===== src/rtl/pipe_ctrl_pkg.sv =====
//==============================================================================
// pipe_ctrl_pkg - shared types and constants for the ARMv4 pipeline sequencer. Rev 1.0
//==============================================================================
`default_nettype none

package pipe_ctrl_pkg;

    localparam int LDM_CNT_W = 5;
    localparam int RF_CODE_W = 4;
    localparam int LDM_IDX_W = 4;

    typedef enum logic [1:0] {
        ST_IDLE  = 2'd0,
        ST_LDM   = 2'd1,
        ST_SWP_W = 2'd2
    } pipe_state_e;

    typedef struct packed {
        logic pc_en;
        logic if_id_en;
        logic id_ex_en;
        logic ex_mem_en;
        logic mem_wb_en;
        logic if_id_flush;
        logic id_ex_bubble;
    } stage_ctrl_t;

    // CTRL_FLUSH is the NOP/bubble load shared with the IF/ID logic
    localparam stage_ctrl_t CTRL_HOLD   = 7'b00000_00;
    localparam stage_ctrl_t CTRL_RUN    = 7'b11111_00;
    localparam stage_ctrl_t CTRL_FLUSH  = 7'b11111_11;
    localparam stage_ctrl_t CTRL_BUBBLE = 7'b00111_01;
    localparam stage_ctrl_t CTRL_ISSUE  = 7'b00111_00;

endpackage

`default_nettype wire


===== src/rtl/pipe_hazard_cmp.sv =====
//==============================================================================
// pipe_hazard_cmp - load-use comparator of decode sources against the EX load destination. Rev 1.0
//==============================================================================
`default_nettype none

module pipe_hazard_cmp
    import pipe_ctrl_pkg::*;
(
    input  logic                 i_ex_load,
    input  logic                 i_id_vld,
    input  logic                 i_rn_vld,
    input  logic                 i_rm_vld,
    input  logic                 i_rs_vld,
    input  logic [RF_CODE_W-1:0] i_rn_code,
    input  logic [RF_CODE_W-1:0] i_rm_code,
    input  logic [RF_CODE_W-1:0] i_rs_code,
    input  logic [RF_CODE_W-1:0] i_ex_rd_code,
    output logic                 o_hazard
);

    logic w_rn_hit;
    logic w_rm_hit;
    logic w_rs_hit;

    assign w_rn_hit = i_rn_vld && (i_rn_code == i_ex_rd_code);
    assign w_rm_hit = i_rm_vld && (i_rm_code == i_ex_rd_code);
    assign w_rs_hit = i_rs_vld && (i_rs_code == i_ex_rd_code);

    assign o_hazard = i_ex_load && i_id_vld && (w_rn_hit || w_rm_hit || w_rs_hit);

endmodule

`default_nettype wire


===== src/rtl/pipe_ctrl.sv =====
//==============================================================================
// pipe_ctrl - ARMv4 pipeline sequencer (enables, flush, LDM/SWP, IRQ gating);
// define PIPE_PERF_CNT_EN for stall/flush counters. Rev 1.0
//==============================================================================
`default_nettype none

module pipe_ctrl
    import pipe_ctrl_pkg::*;
(
    input  logic                 clk,
    input  logic                 rst_n,
    input  logic                 i_id_vld,
    input  logic                 i_id_rn_vld,
    input  logic                 i_id_rm_vld,
    input  logic                 i_id_rs_vld,
    input  logic [RF_CODE_W-1:0] i_id_rn_code,
    input  logic [RF_CODE_W-1:0] i_id_rm_code,
    input  logic [RF_CODE_W-1:0] i_id_rs_code,
    input  logic                 i_id_ldm_vld,
    input  logic [LDM_CNT_W-1:0] i_id_ldm_cnt,
    input  logic                 i_id_swp_vld,
    input  logic                 i_ex_load,
    input  logic [RF_CODE_W-1:0] i_ex_rd_code,
    input  logic                 i_br_taken,
    input  logic                 i_mem_busy,
    input  logic                 i_irq,
    input  logic                 i_cpsr_i,
    output logic                 o_pc_en,
    output logic                 o_if_id_en,
    output logic                 o_id_ex_en,
    output logic                 o_ex_mem_en,
    output logic                 o_mem_wb_en,
    output logic                 o_if_id_flush,
    output logic                 o_id_ex_bubble,
    output logic [LDM_IDX_W-1:0] o_ldm_idx,
    output logic                 o_ldm_last,
    output logic                 o_swp_phase,
    output logic                 o_irq_flag,
    output logic                 o_busy
`ifdef PIPE_PERF_CNT_EN
    ,
    output logic [31:0]          o_stall_cnt,
    output logic [31:0]          o_flush_cnt
`endif
);

    pipe_state_e          state_q, state_d;
    logic [LDM_IDX_W-1:0] idx_q, idx_d;
    logic [LDM_IDX_W-1:0] last_idx_q, last_idx_d;
    logic                 irq_pend_q, irq_pend_d;

    logic                 w_hazard;
    logic [LDM_CNT_W-1:0] w_cnt_m1;
    logic [LDM_IDX_W-1:0] w_last_idx;
    stage_ctrl_t          w_ctrl;
    logic                 w_ldm_last;
    logic                 w_swp_phase;
    logic                 w_irq_flag;

    pipe_hazard_cmp u_hazard (
        .i_ex_load    (i_ex_load),
        .i_id_vld     (i_id_vld),
        .i_rn_vld     (i_id_rn_vld),
        .i_rm_vld     (i_id_rm_vld),
        .i_rs_vld     (i_id_rs_vld),
        .i_rn_code    (i_id_rn_code),
        .i_rm_code    (i_id_rm_code),
        .i_rs_code    (i_id_rs_code),
        .i_ex_rd_code (i_ex_rd_code),
        .o_hazard     (w_hazard)
    );

    // Count 0 wraps to 16; anything above 16 clamps to the 16-beat maximum
    assign w_cnt_m1   = i_id_ldm_cnt - 5'd1;
    assign w_last_idx = w_cnt_m1[LDM_CNT_W-1] ? 4'hF : w_cnt_m1[LDM_IDX_W-1:0];

    always_comb begin
        w_ctrl      = CTRL_HOLD;
        state_d     = state_q;
        idx_d       = idx_q;
        last_idx_d  = last_idx_q;
        w_ldm_last  = 1'b0;
        w_swp_phase = 1'b0;
        if (i_mem_busy) begin
            w_ctrl = CTRL_HOLD;
        end else if (i_br_taken) begin
            w_ctrl  = CTRL_FLUSH;
            state_d = ST_IDLE;
            idx_d   = '0;
        end else begin
            case (state_q)
                ST_LDM: begin
                    w_ldm_last = (idx_q == last_idx_q);
                    if (w_ldm_last) begin
                        w_ctrl  = CTRL_RUN;
                        state_d = ST_IDLE;
                        idx_d   = '0;
                    end else begin
                        w_ctrl = CTRL_ISSUE;
                        idx_d  = idx_q + 4'd1;
                    end
                end
                ST_SWP_W: begin
                    w_swp_phase = 1'b1;
                    w_ctrl      = CTRL_RUN;
                    state_d     = ST_IDLE;
                end
                default: begin
                    if (w_hazard) begin
                        w_ctrl = CTRL_BUBBLE;
                    end else if (i_id_vld && i_id_ldm_vld) begin
                        if (w_last_idx != '0) begin
                            w_ctrl     = CTRL_ISSUE;
                            state_d    = ST_LDM;
                            idx_d      = 4'd1;
                            last_idx_d = w_last_idx;
                        end else begin
                            w_ctrl     = CTRL_RUN;
                            w_ldm_last = 1'b1;
                        end
                    end else if (i_id_vld && i_id_swp_vld) begin
                        w_ctrl  = CTRL_ISSUE;
                        state_d = ST_SWP_W;
                    end else begin
                        w_ctrl = CTRL_RUN;
                    end
                end
            endcase
        end
    end

    // Only an instruction advancing unhindered out of IDLE may carry the IRQ tag
    assign w_irq_flag = irq_pend_q && (state_q == ST_IDLE) && i_id_vld && (w_ctrl == CTRL_RUN);
    assign irq_pend_d = i_irq && !i_cpsr_i && !w_irq_flag;

    always_ff @(posedge clk or negedge rst_n) begin
        if (!rst_n) begin
            state_q    <= ST_IDLE;
            idx_q      <= '0;
            last_idx_q <= '0;
            irq_pend_q <= 1'b0;
        end else begin
            state_q    <= state_d;
            idx_q      <= idx_d;
            last_idx_q <= last_idx_d;
            irq_pend_q <= irq_pend_d;
        end
    end

    assign o_pc_en        = rst_n && w_ctrl.pc_en;
    assign o_if_id_en     = rst_n && w_ctrl.if_id_en;
    assign o_id_ex_en     = rst_n && w_ctrl.id_ex_en;
    assign o_ex_mem_en    = rst_n && w_ctrl.ex_mem_en;
    assign o_mem_wb_en    = rst_n && w_ctrl.mem_wb_en;
    assign o_if_id_flush  = rst_n && w_ctrl.if_id_flush;
    assign o_id_ex_bubble = rst_n && w_ctrl.id_ex_bubble;
    assign o_ldm_idx      = idx_q;
    assign o_ldm_last     = rst_n && w_ldm_last;
    assign o_swp_phase    = w_swp_phase;
    assign o_irq_flag     = rst_n && w_irq_flag;
    assign o_busy         = (state_q != ST_IDLE);

`ifdef PIPE_PERF_CNT_EN
    logic [31:0] stall_cnt_q;
    logic [31:0] flush_cnt_q;

    always_ff @(posedge clk or negedge rst_n) begin
        if (!rst_n) begin
            stall_cnt_q <= '0;
            flush_cnt_q <= '0;
        end else begin
            if (!w_ctrl.pc_en && (stall_cnt_q != 32'hFFFF_FFFF)) begin
                stall_cnt_q <= stall_cnt_q + 32'd1;
            end
            if (w_ctrl.if_id_flush && (flush_cnt_q != 32'hFFFF_FFFF)) begin
                flush_cnt_q <= flush_cnt_q + 32'd1;
            end
        end
    end

    assign o_stall_cnt = stall_cnt_q;
    assign o_flush_cnt = flush_cnt_q;
`endif

endmodule

`default_nettype wire


===== config.mk =====
export PLATFORM = ihp-sg13g2
export DESIGN_NAME = pipe_ctrl
export DESIGN_NICKNAME = d
export VERILOG_FILES = /design/src/rtl/pipe_ctrl_pkg.sv /design/src/rtl/pipe_hazard_cmp.sv /design/src/rtl/pipe_ctrl.sv
export SDC_FILE = /design/constraint.sdc
export NUM_CORES = 1
export LEC_CHECK = 0
export ABC_AREA = 1
export ABC_CLOCK_PERIOD_IN_PS = 1700
export BUFFER_PORTS_ARGS = -buffer_cell sg13g2_buf_2
export CAP_MARGIN = 20
export CORE_MARGIN = 22
export CORE_UTILIZATION = 45
export CTS_CLUSTER_DIAMETER = 50
export DETAILED_ROUTE_END_ITERATION = 6
export GPL_ROUTABILITY_DRIVEN = 0
export PLACE_DENSITY = 0.81
export SYNTH_ARGS = -nofsm -noshare
export SYNTH_HDL_FRONTEND = slang
export SYNTH_SLANG_ARGS = --single-unit

===== constraint.sdc =====
create_clock -name clk -period 1.7 [get_ports clk]
set_input_delay 0.425 -clock clk [delete_from_list [all_inputs] [get_ports clk]]
set_output_delay 0.425 -clock clk [all_outputs]
set_load 0.005 [all_outputs]

===== ihp-sg13g2_excerpts/config.mk =====
# Excerpt of ihp-sg13g2/config.mk
# A value set with ?= is a default, which the design's own settings replace.
export DONT_USE_CELLS += \
sg13g2_lgcp_1 \
sg13g2_sighold \
sg13g2_slgcp_1 \
sg13g2_dfrbp_2
export MIN_ROUTING_LAYER    ?= Metal2
export MAX_ROUTING_LAYER    ?= Metal5

===== ihp-sg13g2_excerpts/tech.lef =====
# Excerpt of ihp-sg13g2/lef/sg13g2_tech.lef
LAYER Metal1
  TYPE ROUTING ;
  DIRECTION HORIZONTAL ;
  PITCH 0.42 ;
  WIDTH 0.16 ;
END Metal1
LAYER Metal2
  TYPE ROUTING ;
  DIRECTION VERTICAL ;
  PITCH 0.48 ;
  WIDTH 0.20 ;
END Metal2
LAYER Metal3
  TYPE ROUTING ;
  DIRECTION HORIZONTAL ;
  PITCH 0.42 ;
  WIDTH 0.20 ;
END Metal3
LAYER Metal4
  TYPE ROUTING ;
  DIRECTION VERTICAL ;
  PITCH 0.48 ;
  WIDTH 0.20 ;
END Metal4
LAYER Metal5
  TYPE ROUTING ;
  DIRECTION HORIZONTAL ;
  PITCH 0.42 ;
  WIDTH 0.20 ;
END Metal5
# Excerpt of ihp-sg13g2/lef/sg13g2_stdcell.lef
SITE CoreSite
  CLASS CORE ;
  SIZE 0.48 BY 3.78 ;
END CoreSite

===== ihp-sg13g2_excerpts/setRC.tcl =====
# Excerpt of ihp-sg13g2/setRC.tcl
# kohm/um and pF/um, for estimates until the routed wires are extracted.
set_layer_rc -layer Metal2 -resistance 2.53519E-03 -capacitance 1.69121E-04
set_layer_rc -layer Metal3 -resistance 1.54329E-03 -capacitance 1.82832E-04
set_layer_rc -layer Metal4 -resistance 6.31424E-04 -capacitance 1.66454E-04
set_layer_rc -layer Metal5 -resistance 6.84051E-04 -capacitance 8.57431E-05
set_wire_rc -signal -resistance 2.07259E-03 -capacitance 1.73072E-04
set_wire_rc -clock -resistance 2.48603E-03 -capacitance 1.44812E-04

===== ihp-sg13g2_excerpts/cells.lib =====
/* An excerpt, not the whole library; the values are those that the flow read. It holds, for a
   selection of cell families, the type with the most instances after synthesis (run 1). Some cells
   of the worst setup path after layout (run 1) are included. Delay tables are given for some arcs
   of that path, cut to the rows and columns near its slews and loads. Of an arc's conditions, only
   those that set its delay on the path are kept. Other cells, attributes and tables are omitted. */
/* ihp-sg13g2/lib/sg13g2_stdcell_typ_1p20V_25C.lib */
library (sg13g2_stdcell_typ_1p20V_25C) {
  delay_model : table_lookup;
  capacitive_load_unit (1,pf);
  leakage_power_unit : "1pW";
  time_unit : "1ns";
  voltage_unit : "1V";
  input_threshold_pct_fall : 50;
  input_threshold_pct_rise : 50;
  nom_temperature : 25;
  nom_voltage : 1.2;
  output_threshold_pct_fall : 50;
  output_threshold_pct_rise : 50;
  slew_lower_threshold_pct_fall : 20;
  slew_lower_threshold_pct_rise : 20;
  slew_upper_threshold_pct_fall : 80;
  slew_upper_threshold_pct_rise : 80;
  operating_conditions (sg13g2_stdcell_typ_1p20V_25C) {
    process : 1;
    temperature : 25;
    voltage : 1.2;
  }
  lu_table_template (TIMING_DELAY_7x7ds1) {
    variable_1 : input_net_transition;
    variable_2 : total_output_net_capacitance;
  }
  cell (sg13g2_a21oi_2) {
    area : 14.5152;
    pin (Y) {
      direction : "output";
      function : "!((A1*A2)+B1)";
      timing () {
        related_pin : "B1";
        timing_sense : negative_unate;
        timing_type : combinational;
        when : "(A1 * !A2)";
        cell_fall (TIMING_DELAY_7x7ds1) {
          index_1 ("0.0966, 0.174, 0.3294");
          index_2 ("0.001, 0.0468");
          values ( \
            "0.0394624, 0.119988", \
            "0.0497939, 0.154382", \
            "0.0622819, 0.205823" \
          );
        }
      }
    }
    pin (A1) {
      direction : "input";
      capacitance : 0.00581304;
    }
    pin (A2) {
      direction : "input";
      capacitance : 0.00608028;
    }
    pin (B1) {
      direction : "input";
      capacitance : 0.00564011;
    }
  }
  cell (sg13g2_buf_16) {
    area : 45.36;
    pin (X) {
      direction : "output";
      function : "A";
      timing () {
        related_pin : "A";
        timing_sense : positive_unate;
        timing_type : combinational;
        cell_rise (TIMING_DELAY_7x7ds1) {
          index_1 ("0.0186, 0.0966");
          index_2 ("0.001, 0.3744");
          values ( \
            "0.0559696, 0.129942", \
            "0.09361, 0.168776" \
          );
        }
      }
    }
    pin (A) {
      direction : "input";
      capacitance : 0.0170499;
    }
  }
  cell (sg13g2_inv_1) {
    area : 5.4432;
    cell_leakage_power : 63.0032;
    pin (Y) {
      direction : "output";
      function : "!(A)";
    }
    pin (A) {
      direction : "input";
      capacitance : 0.00286745;
    }
  }
  cell (sg13g2_inv_8) {
    area : 18.144;
    pin (Y) {
      direction : "output";
      function : "!(A)";
      timing () {
        related_pin : "A";
        timing_sense : negative_unate;
        timing_type : combinational;
        cell_fall (TIMING_DELAY_7x7ds1) {
          index_1 ("0.0186, 0.0966");
          index_2 ("0.001, 0.1872, 0.312");
          values ( \
            "0.0159371, 0.0723144, 0.107146", \
            "0.0310848, 0.117886, 0.155919" \
          );
        }
      }
    }
    pin (A) {
      direction : "input";
      capacitance : 0.0224507;
    }
  }
  cell (sg13g2_nand2_1) {
    area : 7.2576;
    cell_leakage_power : 81.2456;
    pin (Y) {
      direction : "output";
      function : "!(A*B)";
    }
    pin (A) {
      direction : "input";
      capacitance : 0.00288593;
    }
    pin (B) {
      direction : "input";
      capacitance : 0.00297812;
    }
  }
  cell (sg13g2_nand3_1) {
    area : 9.072;
    pin (Y) {
      direction : "output";
      function : "!(A*B*C)";
      timing () {
        related_pin : "A";
        timing_sense : negative_unate;
        timing_type : combinational;
        cell_rise (TIMING_DELAY_7x7ds1) {
          index_1 ("0.0966, 0.174");
          index_2 ("0.001, 0.0234");
          values ( \
            "0.0492942, 0.132368", \
            "0.0610425, 0.166523" \
          );
        }
      }
    }
    pin (A) {
      direction : "input";
      capacitance : 0.00287977;
    }
    pin (B) {
      direction : "input";
      capacitance : 0.00300949;
    }
    pin (C) {
      direction : "input";
      capacitance : 0.00297917;
    }
  }
  cell (sg13g2_nor2_1) {
    area : 7.2576;
    cell_leakage_power : 82.9235;
    pin (Y) {
      direction : "output";
      function : "!(A+B)";
    }
    pin (A) {
      direction : "input";
      capacitance : 0.00304068;
    }
    pin (B) {
      direction : "input";
      capacitance : 0.00291906;
    }
  }
  cell (sg13g2_nor2b_2) {
    area : 12.7008;
    pin (Y) {
      direction : "output";
      function : "!(A+!B_N)";
      timing () {
        related_pin : "A";
        timing_sense : negative_unate;
        timing_type : combinational;
        cell_rise (TIMING_DELAY_7x7ds1) {
          index_1 ("0.0186, 0.0966");
          index_2 ("0.001, 0.0468, 0.078");
          values ( \
            "0.0307219, 0.166918, 0.257092", \
            "0.0513053, 0.202243, 0.292557" \
          );
        }
      }
    }
    pin (A) {
      direction : "input";
      capacitance : 0.00567165;
    }
    pin (B_N) {
      direction : "input";
      capacitance : 0.00268047;
    }
  }
  cell (sg13g2_o21ai_1) {
    area : 9.072;
    pin (Y) {
      direction : "output";
      function : "!((A1+A2)*B1)";
      timing () {
        related_pin : "A2";
        timing_sense : negative_unate;
        timing_type : combinational;
        cell_rise (TIMING_DELAY_7x7ds1) {
          index_1 ("0.0186, 0.0966, 0.174");
          index_2 ("0.001, 0.0234");
          values ( \
            "0.0584838, 0.216364", \
            "0.0878974, 0.251992", \
            "0.108542, 0.286795" \
          );
        }
      }
    }
    pin (A1) {
      direction : "input";
      capacitance : 0.00337155;
    }
    pin (A2) {
      direction : "input";
      capacitance : 0.0033406;
    }
    pin (B1) {
      direction : "input";
      capacitance : 0.00320963;
    }
  }
}

# Cells and area after synthesis (run 1), for the excerpt's cell types

Cells by type:

| library cell     | number | area of all instances (µm²) |
|---|---|---|
| nand2_1          | 42     | 304.8 |
| nor2_1           | 22     | 159.7 |
| inv_1            | 20     | 108.9 |
| nand3_1          | 12     | 108.9 |
| o21ai_1          | 7      | 63.5 |
| nor2b_2          | 1      | 12.7 |
| other types (18) | 69     | 1137.6 |
| total            | 173    | 1896.0 |

# Cell delays on the worst setup path of the routed design (run 1)

Loads are pin plus wire capacitance. Wire resistance can move a delay away from a plain table lookup.

Kind: input to output
Arrival at the input port: 0.4250 ns

Arc by arc:

| library cell | pins    | edge in and out | wire delay to the input (ns) | input slew (ns) | fanout | load (pF) | cell delay (ns) | arrival at the output (ns) |
|---|---|---|---|---|---|---|---|---|
| buf_16       | A to X  | rise to rise    | 0.0003                       | 0.0006          | 4      | 0.0426    | 0.0554          | 0.4806 |
| inv_8        | A to Y  | rise to fall    | 0.0004                       | 0.0232          | 3      | 0.0137    | 0.0208          | 0.5018 |
| o21ai_1      | A2 to Y | fall to rise    | 0.0000                       | 0.0124          | 1      | 0.0081    | 0.1063          | 0.6082 |
| a21oi_2      | B1 to Y | rise to fall    | 0.0001                       | 0.1117          | 1      | 0.0131    | 0.0638          | 0.6721 |
| nand2_2      | A to Y  | fall to rise    | 0.0003                       | 0.0564          | 1      | 0.0063    | 0.0385          | 0.7108 |
| nand3_1      | C to Y  | rise to fall    | 0.0001                       | 0.0297          | 2      | 0.0106    | 0.1193          | 0.8303 |
| nand3_1      | A to Y  | fall to rise    | 0.0001                       | 0.1091          | 2      | 0.0103    | 0.0872          | 0.9175 |
| nand2_2      | A to Y  | rise to fall    | 0.0000                       | 0.0685          | 2      | 0.0113    | 0.0667          | 0.9843 |
| nor2b_2      | A to Y  | fall to rise    | 0.0001                       | 0.0546          | 2      | 0.0110    | 0.0714          | 1.0558 |
| nand2_2      | B to Y  | rise to fall    | 0.0001                       | 0.0662          | 1      | 0.0067    | 0.0616          | 1.1174 |
| nor2_2       | A to Y  | fall to rise    | 0.0000                       | 0.0369          | 1      | 0.0035    | 0.0524          | 1.1699 |
| buf_2        | A to X  | rise to rise    | 0.0000                       | 0.0374          | 1      | 0.0107    | 0.0800          | 1.2499 |

Arrival: 1.2501 ns
Required time: 1.2750 ns
Path slack: 0.0249 ns

==> metrics.md, run 1 <==
| Metric | Value |
|---|---|
| Root buf cell | buf_2 |
| RSZ-0062 raised after global routing | true |
| CTS Sinks | 11 |
| Max rail drop VDD | 8830 uV |
| Initial antenna violation count | 0 |
| Final hold slack | slightly above 300 ps |
| # port buffers | 48 |
| Antenna cells | 0 |
| Max-fanout violation count | 0 |
| Clk Latency, worst-skew pair | around 160 ps |
| Final setup fails | 0 |
| Synthesized area per cell | 11.0 um2 |
| Metal2 Use GR | 0.121 |
| Gr usage total | 0.0503 |
| Crit path buf inv count | 3 |
| Max-slew headroom | 0.907 |
| Area after DPL | ~2300 um2 |
| Max-cap violations | 0 |
| Final Hold Viols | 0 |
| Worst slew pin tran | approximately 230 ps |
| H-tree depth | 1 |
| Pre-CTS WS | between 10 and 15 ps |
| Cell count after synthesis | 173 |
| Worst clock skew | around 1.5 ps |
| Metal3 Use GR | 0.0850 |
| Synth Warn # | 1 |
| Most common library cell in the layout ignoring fill and taps | buf_2 |
| Finished Cell Area | about 2600 um2 |
| Share of layout cells above drive strength 1 | 0.388 |
| IO Pins | between 40 and 50 |
| Clk buf depth | 2 |
| DP HPWL | about 3.8 mm |
| Chip width | 109 um |
| Crit path largest cell delay | between 100 and 150 ps |
| CP Capture Type | output port |
| CP most frequent cell | nand2_2 |
| Post-route setup TNS | 0 ps |
| CTS buffer count | 3 |
| Final wirelength | roughly 4.5 mm |
| Clk slew on worst S/H paths | roughly 60 ps |
| Number of synthesized register bits | 11 |
| Routed WL per cell | 20.0 um |
| Worst setup margin | ~25 ps |
| Crit Path Category | in2out |
| First-pass GRT wire length | ~6.8 mm |
| Crit share post-route | 0.985 |
| Starting Density | 0.484 |
| CP Launch Type | primary input |
| Fin. max-slew vios | 0 |
| Vias in the first global route | roughly 1.1k |
| Fin nets | 262 |
| Seq/Total Area, Yosys | 0.284 |
| GRT Residual Overflow | 0 |
| Largest net degree at the start of global routing | 9 |
| Die Y | between 100 and 150 um |
| CTS Hold Buffers Added | 0 |
| Tap cells | 0 |
| CP Max Fanout | 4 |
| Max Fclk | 597 MHz |
| Status | completed |
| Synth Cell Area | between 1500 and 2000 um2 |
| CP Data Required Time | 1270 ps |
| Hold crit path type | reg2reg |
| Worst EP arrival | around 1300 ps |
| CTS tree | built |
| P&R area growth vs syn | 38.3% |
| Crit path time final | around 1700 ps |
| Distinct cells, synth | 24 |
| PwrDens | 306 nW/um2 |
| Most frequent cells in the layout | buf_2, nand2_1, inv_1 |
| Mapped Nets | about 210 |
| GR Util Metal4 | 0 |
| Core area | slightly below 4000 um2 |
| Via count | 1,149 |
| Overall power | 803 uW |
| DRC | 0 |
| Global routing's busiest layer | Metal2 |
| Die ar. | around 12,000 um2 |
| Number of nets with antenna violations after routing | 0 |
| Critical Path Slowest Stage Cell | nand3_1 |
| LEAKAGE | approximately 90 nW |
| Initial DRC Count | 36 |
| Vias per cell | approximately 5 |
| Site Rows | 16 |
| Detailed Routing Iterations Pass 1 | 4 |
| Worst path cell trace | buf_16 -> inv_8 -> o21ai_1 -> a21oi_2 -> nand2_2 -> nand3_1 -> nand3_1 -> nand2_2 -> nor2b_2 -> nand2_2 -> nor2_2 -> buf_2 |
| Delay-heaviest family, CP | simple AND/OR/NAND/NOR gates |
flip-flops by register name, indices dropped and copies added, names as in the netlist:
register,flops
last_idx_q,4
o_ldm_idx,4
state_q,2
irq_pend_q,1
repair_timing:
action,4_1_cts,5_1_grt
setup endpoints to repair,0,5
setup buffers,0,1
resized for setup,0,34
per-layer routing:
layer   wire, um  vias to the layer above
Metal5         0                        -
Metal3      2080                        8
Metal1         -                      656
Metal4        57                        0
Metal2      2390                      485
cells in the mapped netlist:
library cell	n	share of area
a21oi_1	9	0.043
and2_1	3	0.014
and3_1	1	0.0067
buf_1	3	0.011
dfrbpq_1	11	0.28
inv_1	20	0.057
inv_2	7	0.027
inv_4	1	0.0057
nand2_1	42	0.16
nand2_2	5	0.029
nand2b_1	2	0.0096
nand3_1	12	0.057
nand4_1	2	0.011
nor2_1	22	0.084
nor2_2	5	0.029
nor2b_1	3	0.014
nor2b_2	1	0.0067
nor3_1	5	0.024
nor4_1	1	0.0057
nor4_2	1	0.011
o21ai_1	7	0.033
or2_1	1	0.0048
xnor2_1	6	0.046
xor2_1	3	0.023
final cells by class:
class	count	area (um2)
clock buffers	3	27.2
clock inverters	1	5.44
fillers	250	1300
inverters	28	191
multi-input cells	131	1230
flip-flops and latches	11	539
repair buffers	53	631
logic make-up (layout without fill, tap and decap cells):
| group | count (synthesis) | after routing | synth area share |
|---|---|---|---|
| compound gates | 16 | 16 | 0.0766 |
| buf+inv | 31 | 85 | 0.101 |
| xor+xnor | 9 | 9 | 0.0689 |
| simple gates | 106 | 106 | 0.469 |
| flops | 11 | 11 | 0.284 |
report_power, final:
part | switching [mW] | internal, mW
combinational | 0.133 | 0.125
sequential | 0.0297 | 0.426
clock | 0.0530 | 0.0370
total | 0.215 | 0.588
final timing paths:
kind                                                start                   endpoint  slack [ps]  cells after the start
worst max-delay path                      i_ex_rd_code[2]                 o_irq_flag          20                     12
min in group asynchronous                           rst_n       irq_pend_q$_DFF_PN0_         640                      2
max in group asynchronous                           rst_n   o_ldm_idx[0]$_DFFE_PN0P_         840                      3
worst min register to register  last_idx_q[1]$_DFFE_PN0P_  last_idx_q[1]$_DFFE_PN0P_         310                      2
worst max register to register   o_ldm_idx[2]$_DFFE_PN0P_     state_q[1]$_DFFE_PN0P_         590                      7
worst min-delay path            last_idx_q[1]$_DFFE_PN0P_  last_idx_q[1]$_DFFE_PN0P_         310                      2
tightest hold or removal path, cell delays in order, from the launching register on:
cell      delay [ps]
dfrbpq_1         200
nand2_1           40
o21ai_1           40
metrics by stage:
stage	instances	utilization
after detailed placement	222	0.597
after global placement	222	0.597
after floorplan	173	-
after CTS	226	0.605
final	227	0.669
after global routing	227	0.669
Power figures use the tool's default switching activity.
==> run 2: changes to the inputs <==
--- a/config.mk
+++ b/config.mk
@@ -11,6 +11,7 @@
 export CAP_MARGIN = 20
 export CORE_MARGIN = 22
 export CORE_UTILIZATION = 45
+export CTS_BUF_LIST = sg13g2_buf_8
 export CTS_CLUSTER_DIAMETER = 50
 export DETAILED_ROUTE_END_ITERATION = 6
 export GPL_ROUTABILITY_DRIVEN = 0
==> metrics.md, run 2 (synthesis gave the netlist of run 1 again) <==
| Metric | Value |
|---|---|
| Crit Path Category | in2out |
| IO Pins | 49 (unchanged) |
| Initial antenna violation count | 0 (unchanged) |
| Hold_sp | last_idx_q[3]$_DFFE_PN0P_ |
| RR Endpoint | state_q[1]$_DFFE_PN0P_ |
| R2R cell count | 7 (unchanged) |
| Number of nets with antenna violations after routing | 0 (unchanged) |
| # port buffers | 48 (unchanged) |
| Root buf cell | buf_8 |
| Clk Latency, worst-skew pair | 120 ps (-40 ps) |
| Max Fclk | 595 MHz (-0.29%) |
| LEAKAGE | 88.2 nW (-1.8%) |
| DRC | 0 (unchanged) |
| Clk buf depth | 2 (unchanged) |
| Core area | 3920 um2 (unchanged) |
| GRT Residual Overflow | 0 (unchanged) |
| Die ar. | 11,900 um2 (unchanged) |
| Worst clock skew | 0.398 ps (-1.10 ps) |
| Hold path cells | 2 (unchanged) |
| Most frequent cells in the layout | buf_2, nand2_1, inv_1 |
| Max-cap violations | 0 (unchanged) |
| DP HPWL | 3.82 mm (unchanged) |
| Gr usage total | 0.0509 (+0.000599) |
| First-pass GRT wire length | 6.92 mm (+1.2%) |
| Site Rows | 16 (unchanged) |
| Max rail drop VDD | 7620 uV (-14%) |
| Crit share post-route | 0.988 (+0.00282) |
| Most common library cell in the layout ignoring fill and taps | buf_2 |
| CTS buffer count | 3 (unchanged) |
| Fin. max-slew vios | 0 (unchanged) |
| Fin nets | 262 (unchanged) |
| Inst Count DP | 222 (unchanged) |
| Multi-input logic area | 1230 um2 (unchanged) |
| Tap cells | 0 (unchanged) |
| Largest net degree at the start of global routing | 9 (unchanged) |
| # fillers | 248 (-0.80%) |
| Via count | 1,147 (-0.17%) |
| Antenna cells | 0 (unchanged) |
| CP Launch Type | primary input |
| Chip width | 109 um (unchanged) |
| Layout Cells excl Fill | 227 (unchanged) |
| CTS Hold Buffers Added | 0 (unchanged) |
| Hold crit path type | reg2reg |
| Worst slew pin tran | 228 ps (-6.23 ps) |
| Vias per cell | 5.05 (-0.17%) |
| Worst EP arrival | 1250 ps (about the same) |
| P&R area growth vs syn | 40.6% |
| CTS Sinks | 11 (unchanged) |
| Detailed Routing Iterations Pass 1 | 4 (unchanged) |
| CTS tree | built |
| Flop2flop setup slack | 570 ps (-20 ps) |
| Die Y | 109 um (unchanged) |
| H-tree depth | 1 (unchanged) |
| Sequential Area | 539 um2 (unchanged) |
| Status | completed |
| Max-fanout violation count | 0 (unchanged) |
| Clk slew on worst S/H paths | 30 ps (-30 ps) |
| CP Data Required Time | 1270 ps (about the same) |
| Initial DRC Count | 38 (+5.6%) |
| CP Max Fanout | 4 (unchanged) |
| Max-slew headroom | 0.909 (+0.00249) |
| Crit path time final | 1680 ps (+4.79 ps) |
| Final setup fails | 0 (unchanged) |
| CP Capture Type | output port |
| PwrDens | 343 nW/um2 (+12%) |
| Finished Cell Area | 2670 um2 (+1.7%) |
| Starting Density | 0.484 (unchanged) |
| Routed WL per cell | 20.2 um (+1.3%) |
| WHS Endpoint | last_idx_q[3]$_DFFE_PN0P_ |
| Final Hold Viols | 0 (unchanged) |
| RSZ-0062 raised after global routing | true |
| R2r startpoint | o_ldm_idx[0]$_DFFE_PN0P_ |
| Final wirelength | 4.59 mm (+1.3%) |
| Share of layout cells above drive strength 1 | 0.388 (unchanged) |
| Area after DPL | 2340 um2 (unchanged) |
| Vias in the first global route | 1,146 (+0.79%) |
[run 2: cell types whose count changed in the layout (fill, tap and decap cells not counted)]
cell / previous run / this run
buf_2: 43 / 40
buf_8: 6 / 9
[run 2: layer usage]
| layer | up-vias | GRT usage | wire length [um] |
|---|---|---|---|
| Metal1 | 654 | - | - |
| Metal2 | 485 | 0.123 | 2440 |
| Metal3 | 8 | 0.0853 | 2090 |
| Metal4 | 0 | 0 | 62 |
| Metal5 | - | 0 | 0 |
[run 2: power by group]
| part | switching (mW) | internal [mW] |
|---|---|---|
| combinational | 0.134 | 0.125 |
| sequential | 0.0305 | 0.429 |
| clock | 0.0630 | 0.132 |
[run 2: worst max-delay path, stage by stage]
cell     delay, ps
buf_16          60
inv_8           20
o21ai_1        110
a21oi_2         70
nand2_2         40
nand3_1        120
nand3_1         90
nand2_2         70
nor2b_2         70
nand2_2         60
nor2_2          50
buf_2           80
[run 2: area by class of cell]
cell class	count	area share
clock buffer	3	0.0265
multi-input combinational	131	0.461
timing repair buffer	53	0.237
inverter	28	0.0715
sequential	11	0.202
clock inverter	1	0.00204
[run 2: how the worst max path moves through the flow]
| stage | startpoint | end | slack [ps] | cells past startpoint |
|---|---|---|---|---|
| final | i_ex_rd_code[2] | o_irq_flag | 20 | 12 |
| after detailed placement | i_ex_rd_code[2] | o_irq_flag | 10 | 12 |
| after global routing | i_ex_rd_code[2] | o_irq_flag | -80 | 12 |
| after floorplan | i_id_ldm_cnt[4] | o_pc_en | 200 | 9 |
| after CTS | i_ex_rd_code[2] | o_irq_flag | 8 | 12 |
| after global placement | i_ex_rd_code[2] | o_irq_flag | 30 | 12 |
[run 2: per-stage QoR]
step	setup TNS [ps]	power, mW	hold WS (ps)	utilization	worst slack (ps)
6_report	0	0.914	297	0.680	20.1
5_1_grt	-248	0.958	319	0.680	-80.0
4_1_cts	0	0.888	300	0.616	8.41
3_5_place_dp	0	0.691	291	0.597	11.8
3_3_place_gp	0	0.685	289	0.597	27.9
2_1_floorplan	0	0.597	274	-	203
[run 2: what timing repair did]
| action | 4_1_cts | 5_1_grt |
|---|---|---|
| setup buffers | 0 | 1 |
| gates resized for setup | 0 | 34 |
| setup endpoints to repair | 0 | 5 |
==> run 3: changes to the inputs <==
--- a/config.mk
+++ b/config.mk
@@ -16,6 +16,7 @@
 export DETAILED_ROUTE_END_ITERATION = 6
 export GPL_ROUTABILITY_DRIVEN = 0
 export PLACE_DENSITY = 0.81
+export RECOVER_POWER = 50
 export SYNTH_ARGS = -nofsm -noshare
 export SYNTH_HDL_FRONTEND = slang
 export SYNTH_SLANG_ARGS = --single-unit
==> metrics.md, run 3 (synthesis gave the netlist of run 1 again) <==
| Metric | Value |
|---|---|
| Status | completed |
| CP most frequent cell | nand2_2 |
| Vias per cell | 5.00 (-0.96%) |
| Crit path buf inv count | 3 (unchanged) |
| Flop2flop setup slack | 580 ps (about the same) |
| GRT Residual Overflow | 0 (unchanged) |
| Crit share post-route | 0.987 (-0.00159) |
| Finished Cell Area | 2660 um2 (-0.34%) |
| Via count | 1,136 (-0.96%) |
| Initial DRC Count | 34 (-11%) |
| Starting Density | 0.484 (unchanged) |
| Fin. max-slew vios | 0 (unchanged) |
| Crit Path Category | in2out |
| CP Data Required Time | 1270 ps (about the same) |
| CTS buffer count | 3 (unchanged) |
| Max-cap violations | 0 (unchanged) |
| CP Launch Type | primary input |
| IO Pins | 49 (unchanged) |
| LEAKAGE | 88.1 nW (about the same) |
| Clk Latency, worst-skew pair | 120 ps (about the same) |
| P&R area growth vs syn | 40.1% |
| Crit path largest cell delay | 120 ps (about the same) |
| CP Capture Type | output port |
| Initial antenna violation count | 0 (unchanged) |
| Number of nets with antenna violations after routing | 0 (unchanged) |
| Final core occ | 0.678 (-0.00231) |
| First-pass GRT wire length | 6.92 mm (unchanged) |
| Final setup fails | 0 (unchanged) |
| Site Rows | 16 (unchanged) |
| Vias in the first global route | 1,146 (unchanged) |
| Worst EP arrival | 1250 ps (about the same) |
| Core area | 3920 um2 (unchanged) |
| Clk slew on worst S/H paths | 30 ps (about the same) |
| Delay-heaviest family, CP | simple AND/OR/NAND/NOR gates |
| Hold crit path type | reg2reg |
| H-tree depth | 1 (unchanged) |
| Tap cells | 0 (unchanged) |
| Chip width | 109 um (unchanged) |
| Die ar. | 11,900 um2 (unchanged) |
| Largest net degree at the start of global routing | 9 (unchanged) |
| Max rail drop VDD | 7620 uV (about the same) |
| Area after DPL | 2340 um2 (unchanged) |
| Share of layout cells above drive strength 1 | 0.366 (-0.0220) |
| Gr usage total | 0.0509 (unchanged) |
| Detailed Routing Iterations Pass 1 | 4 (unchanged) |
| RSZ-0062 raised after global routing | true |
| CP Max Fanout | 4 (unchanged) |
| Most common library cell in the layout ignoring fill and taps | buf_2 |
| Final wirelength | 4.61 mm (+0.33%) |
| DP HPWL | 3.82 mm (unchanged) |
| Max-fanout violation count | 0 (unchanged) |
| Overall power | 911 uW (-0.34%) |
| Max Fclk | 596 MHz (+0.16%) |
| Clk buf depth | 2 (unchanged) |
| Worst clock skew | 0.384 ps (-0.0146 ps) |
| Routed WL per cell | 20.3 um (+0.33%) |
| Root buf cell | buf_8 |
| DRC | 0 (unchanged) |
| Crit path time final | 1680 ps (-2.71 ps) |
| CTS tree | built |
| Fin nets | 262 (unchanged) |
| # fillers | 250 (+0.81%) |
| Die Y | 109 um (unchanged) |
| PwrDens | 343 nW/um2 (about the same) |
| Antenna cells | 0 (unchanged) |
| Max-slew headroom | 0.907 (-0.00177) |
| CTS Sinks | 11 (unchanged) |
| # port buffers | 48 (unchanged) |
| Worst slew pin tran | 233 ps (+4.44 ps) |
| Most frequent cells in the layout | buf_2, nand2_1, inv_1 |
| Final Hold Viols | 0 (unchanged) |
| Critical Path Slowest Stage Cell | nand3_1 |
| Worst path cell trace | buf_16 -> inv_8 -> o21ai_1 -> a21oi_2 -> nand2_2 -> nand3_1 -> nand3_1 -> nand2_2 -> nor2b_2 -> nand2_2 -> nor2_2 -> buf_2 |
==> run 3: power breakdown <==
group / switching (mW) / total [mW] / internal [mW]
Clock: 0.0638 / 0.196 / 0.132
Combinational: 0.134 / 0.256 / 0.122
Sequential: 0.0304 / 0.460 / 0.429
==> run 3: worst paths after layout <==
kind | startpoint | end | cells past startpoint
setup / recovery | i_ex_rd_code[2] | o_irq_flag | 12
hold / removal | last_idx_q[3]$_DFFE_PN0P_ | last_idx_q[3]$_DFFE_PN0P_ | 2
setup reg to reg | o_ldm_idx[0]$_DFFE_PN0P_ | state_q[1]$_DFFE_PN0P_ | 7
hold reg to reg | last_idx_q[3]$_DFFE_PN0P_ | last_idx_q[3]$_DFFE_PN0P_ | 2
max in group asynchronous | rst_n | o_ldm_idx[0]$_DFFE_PN0P_ | 3
min in group asynchronous | rst_n | irq_pend_q$_DFF_PN0_ | 2
==> run 3: metal layers <==
metal	global-route usage	wire, um	part of all wire	up-vias
Metal5	0	0	0	-
Metal1	-	-	-	655
Metal3	0.0853	2080	0.45	10
Metal4	0	38	0.0082	0
Metal2	0.123	2490	0.54	471
==> run 3: tightest hold or removal path: cells and delay by family (launching register included) <==
family / cells / cell delay (ps)
flops: 1 / 180
simple gates: 2 / 80
==> run 3: per-stage QoR <==
step	worst slack, ps	hold WS (ps)	std cells	setup TNS [ps]
3_3_place_gp	27.9	289	222	0
6_report	22.8	297	227	0
2_1_floorplan	203	274	173	0
3_5_place_dp	11.8	291	222	0
5_1_grt	-80.0	319	227	-248
4_1_cts	8.41	300	226	0
==> run 3: repair_timing <==
item / CTS / global route
gates resized for setup: 0 / 34
setup buffers: 0 / 1
setup endpoints to repair: 0 / 5
hold buffers: 0 / 0
==> run 3: layout make-up <==
cell class	count	area, um2	area share
clock buffer	3	70.8	0.0266
multi-input combinational	131	1230	0.462
inverter	28	191	0.0717
timing repair buffer	53	622	0.234
clock inverter	1	5.44	0.00205
sequential	11	539	0.203
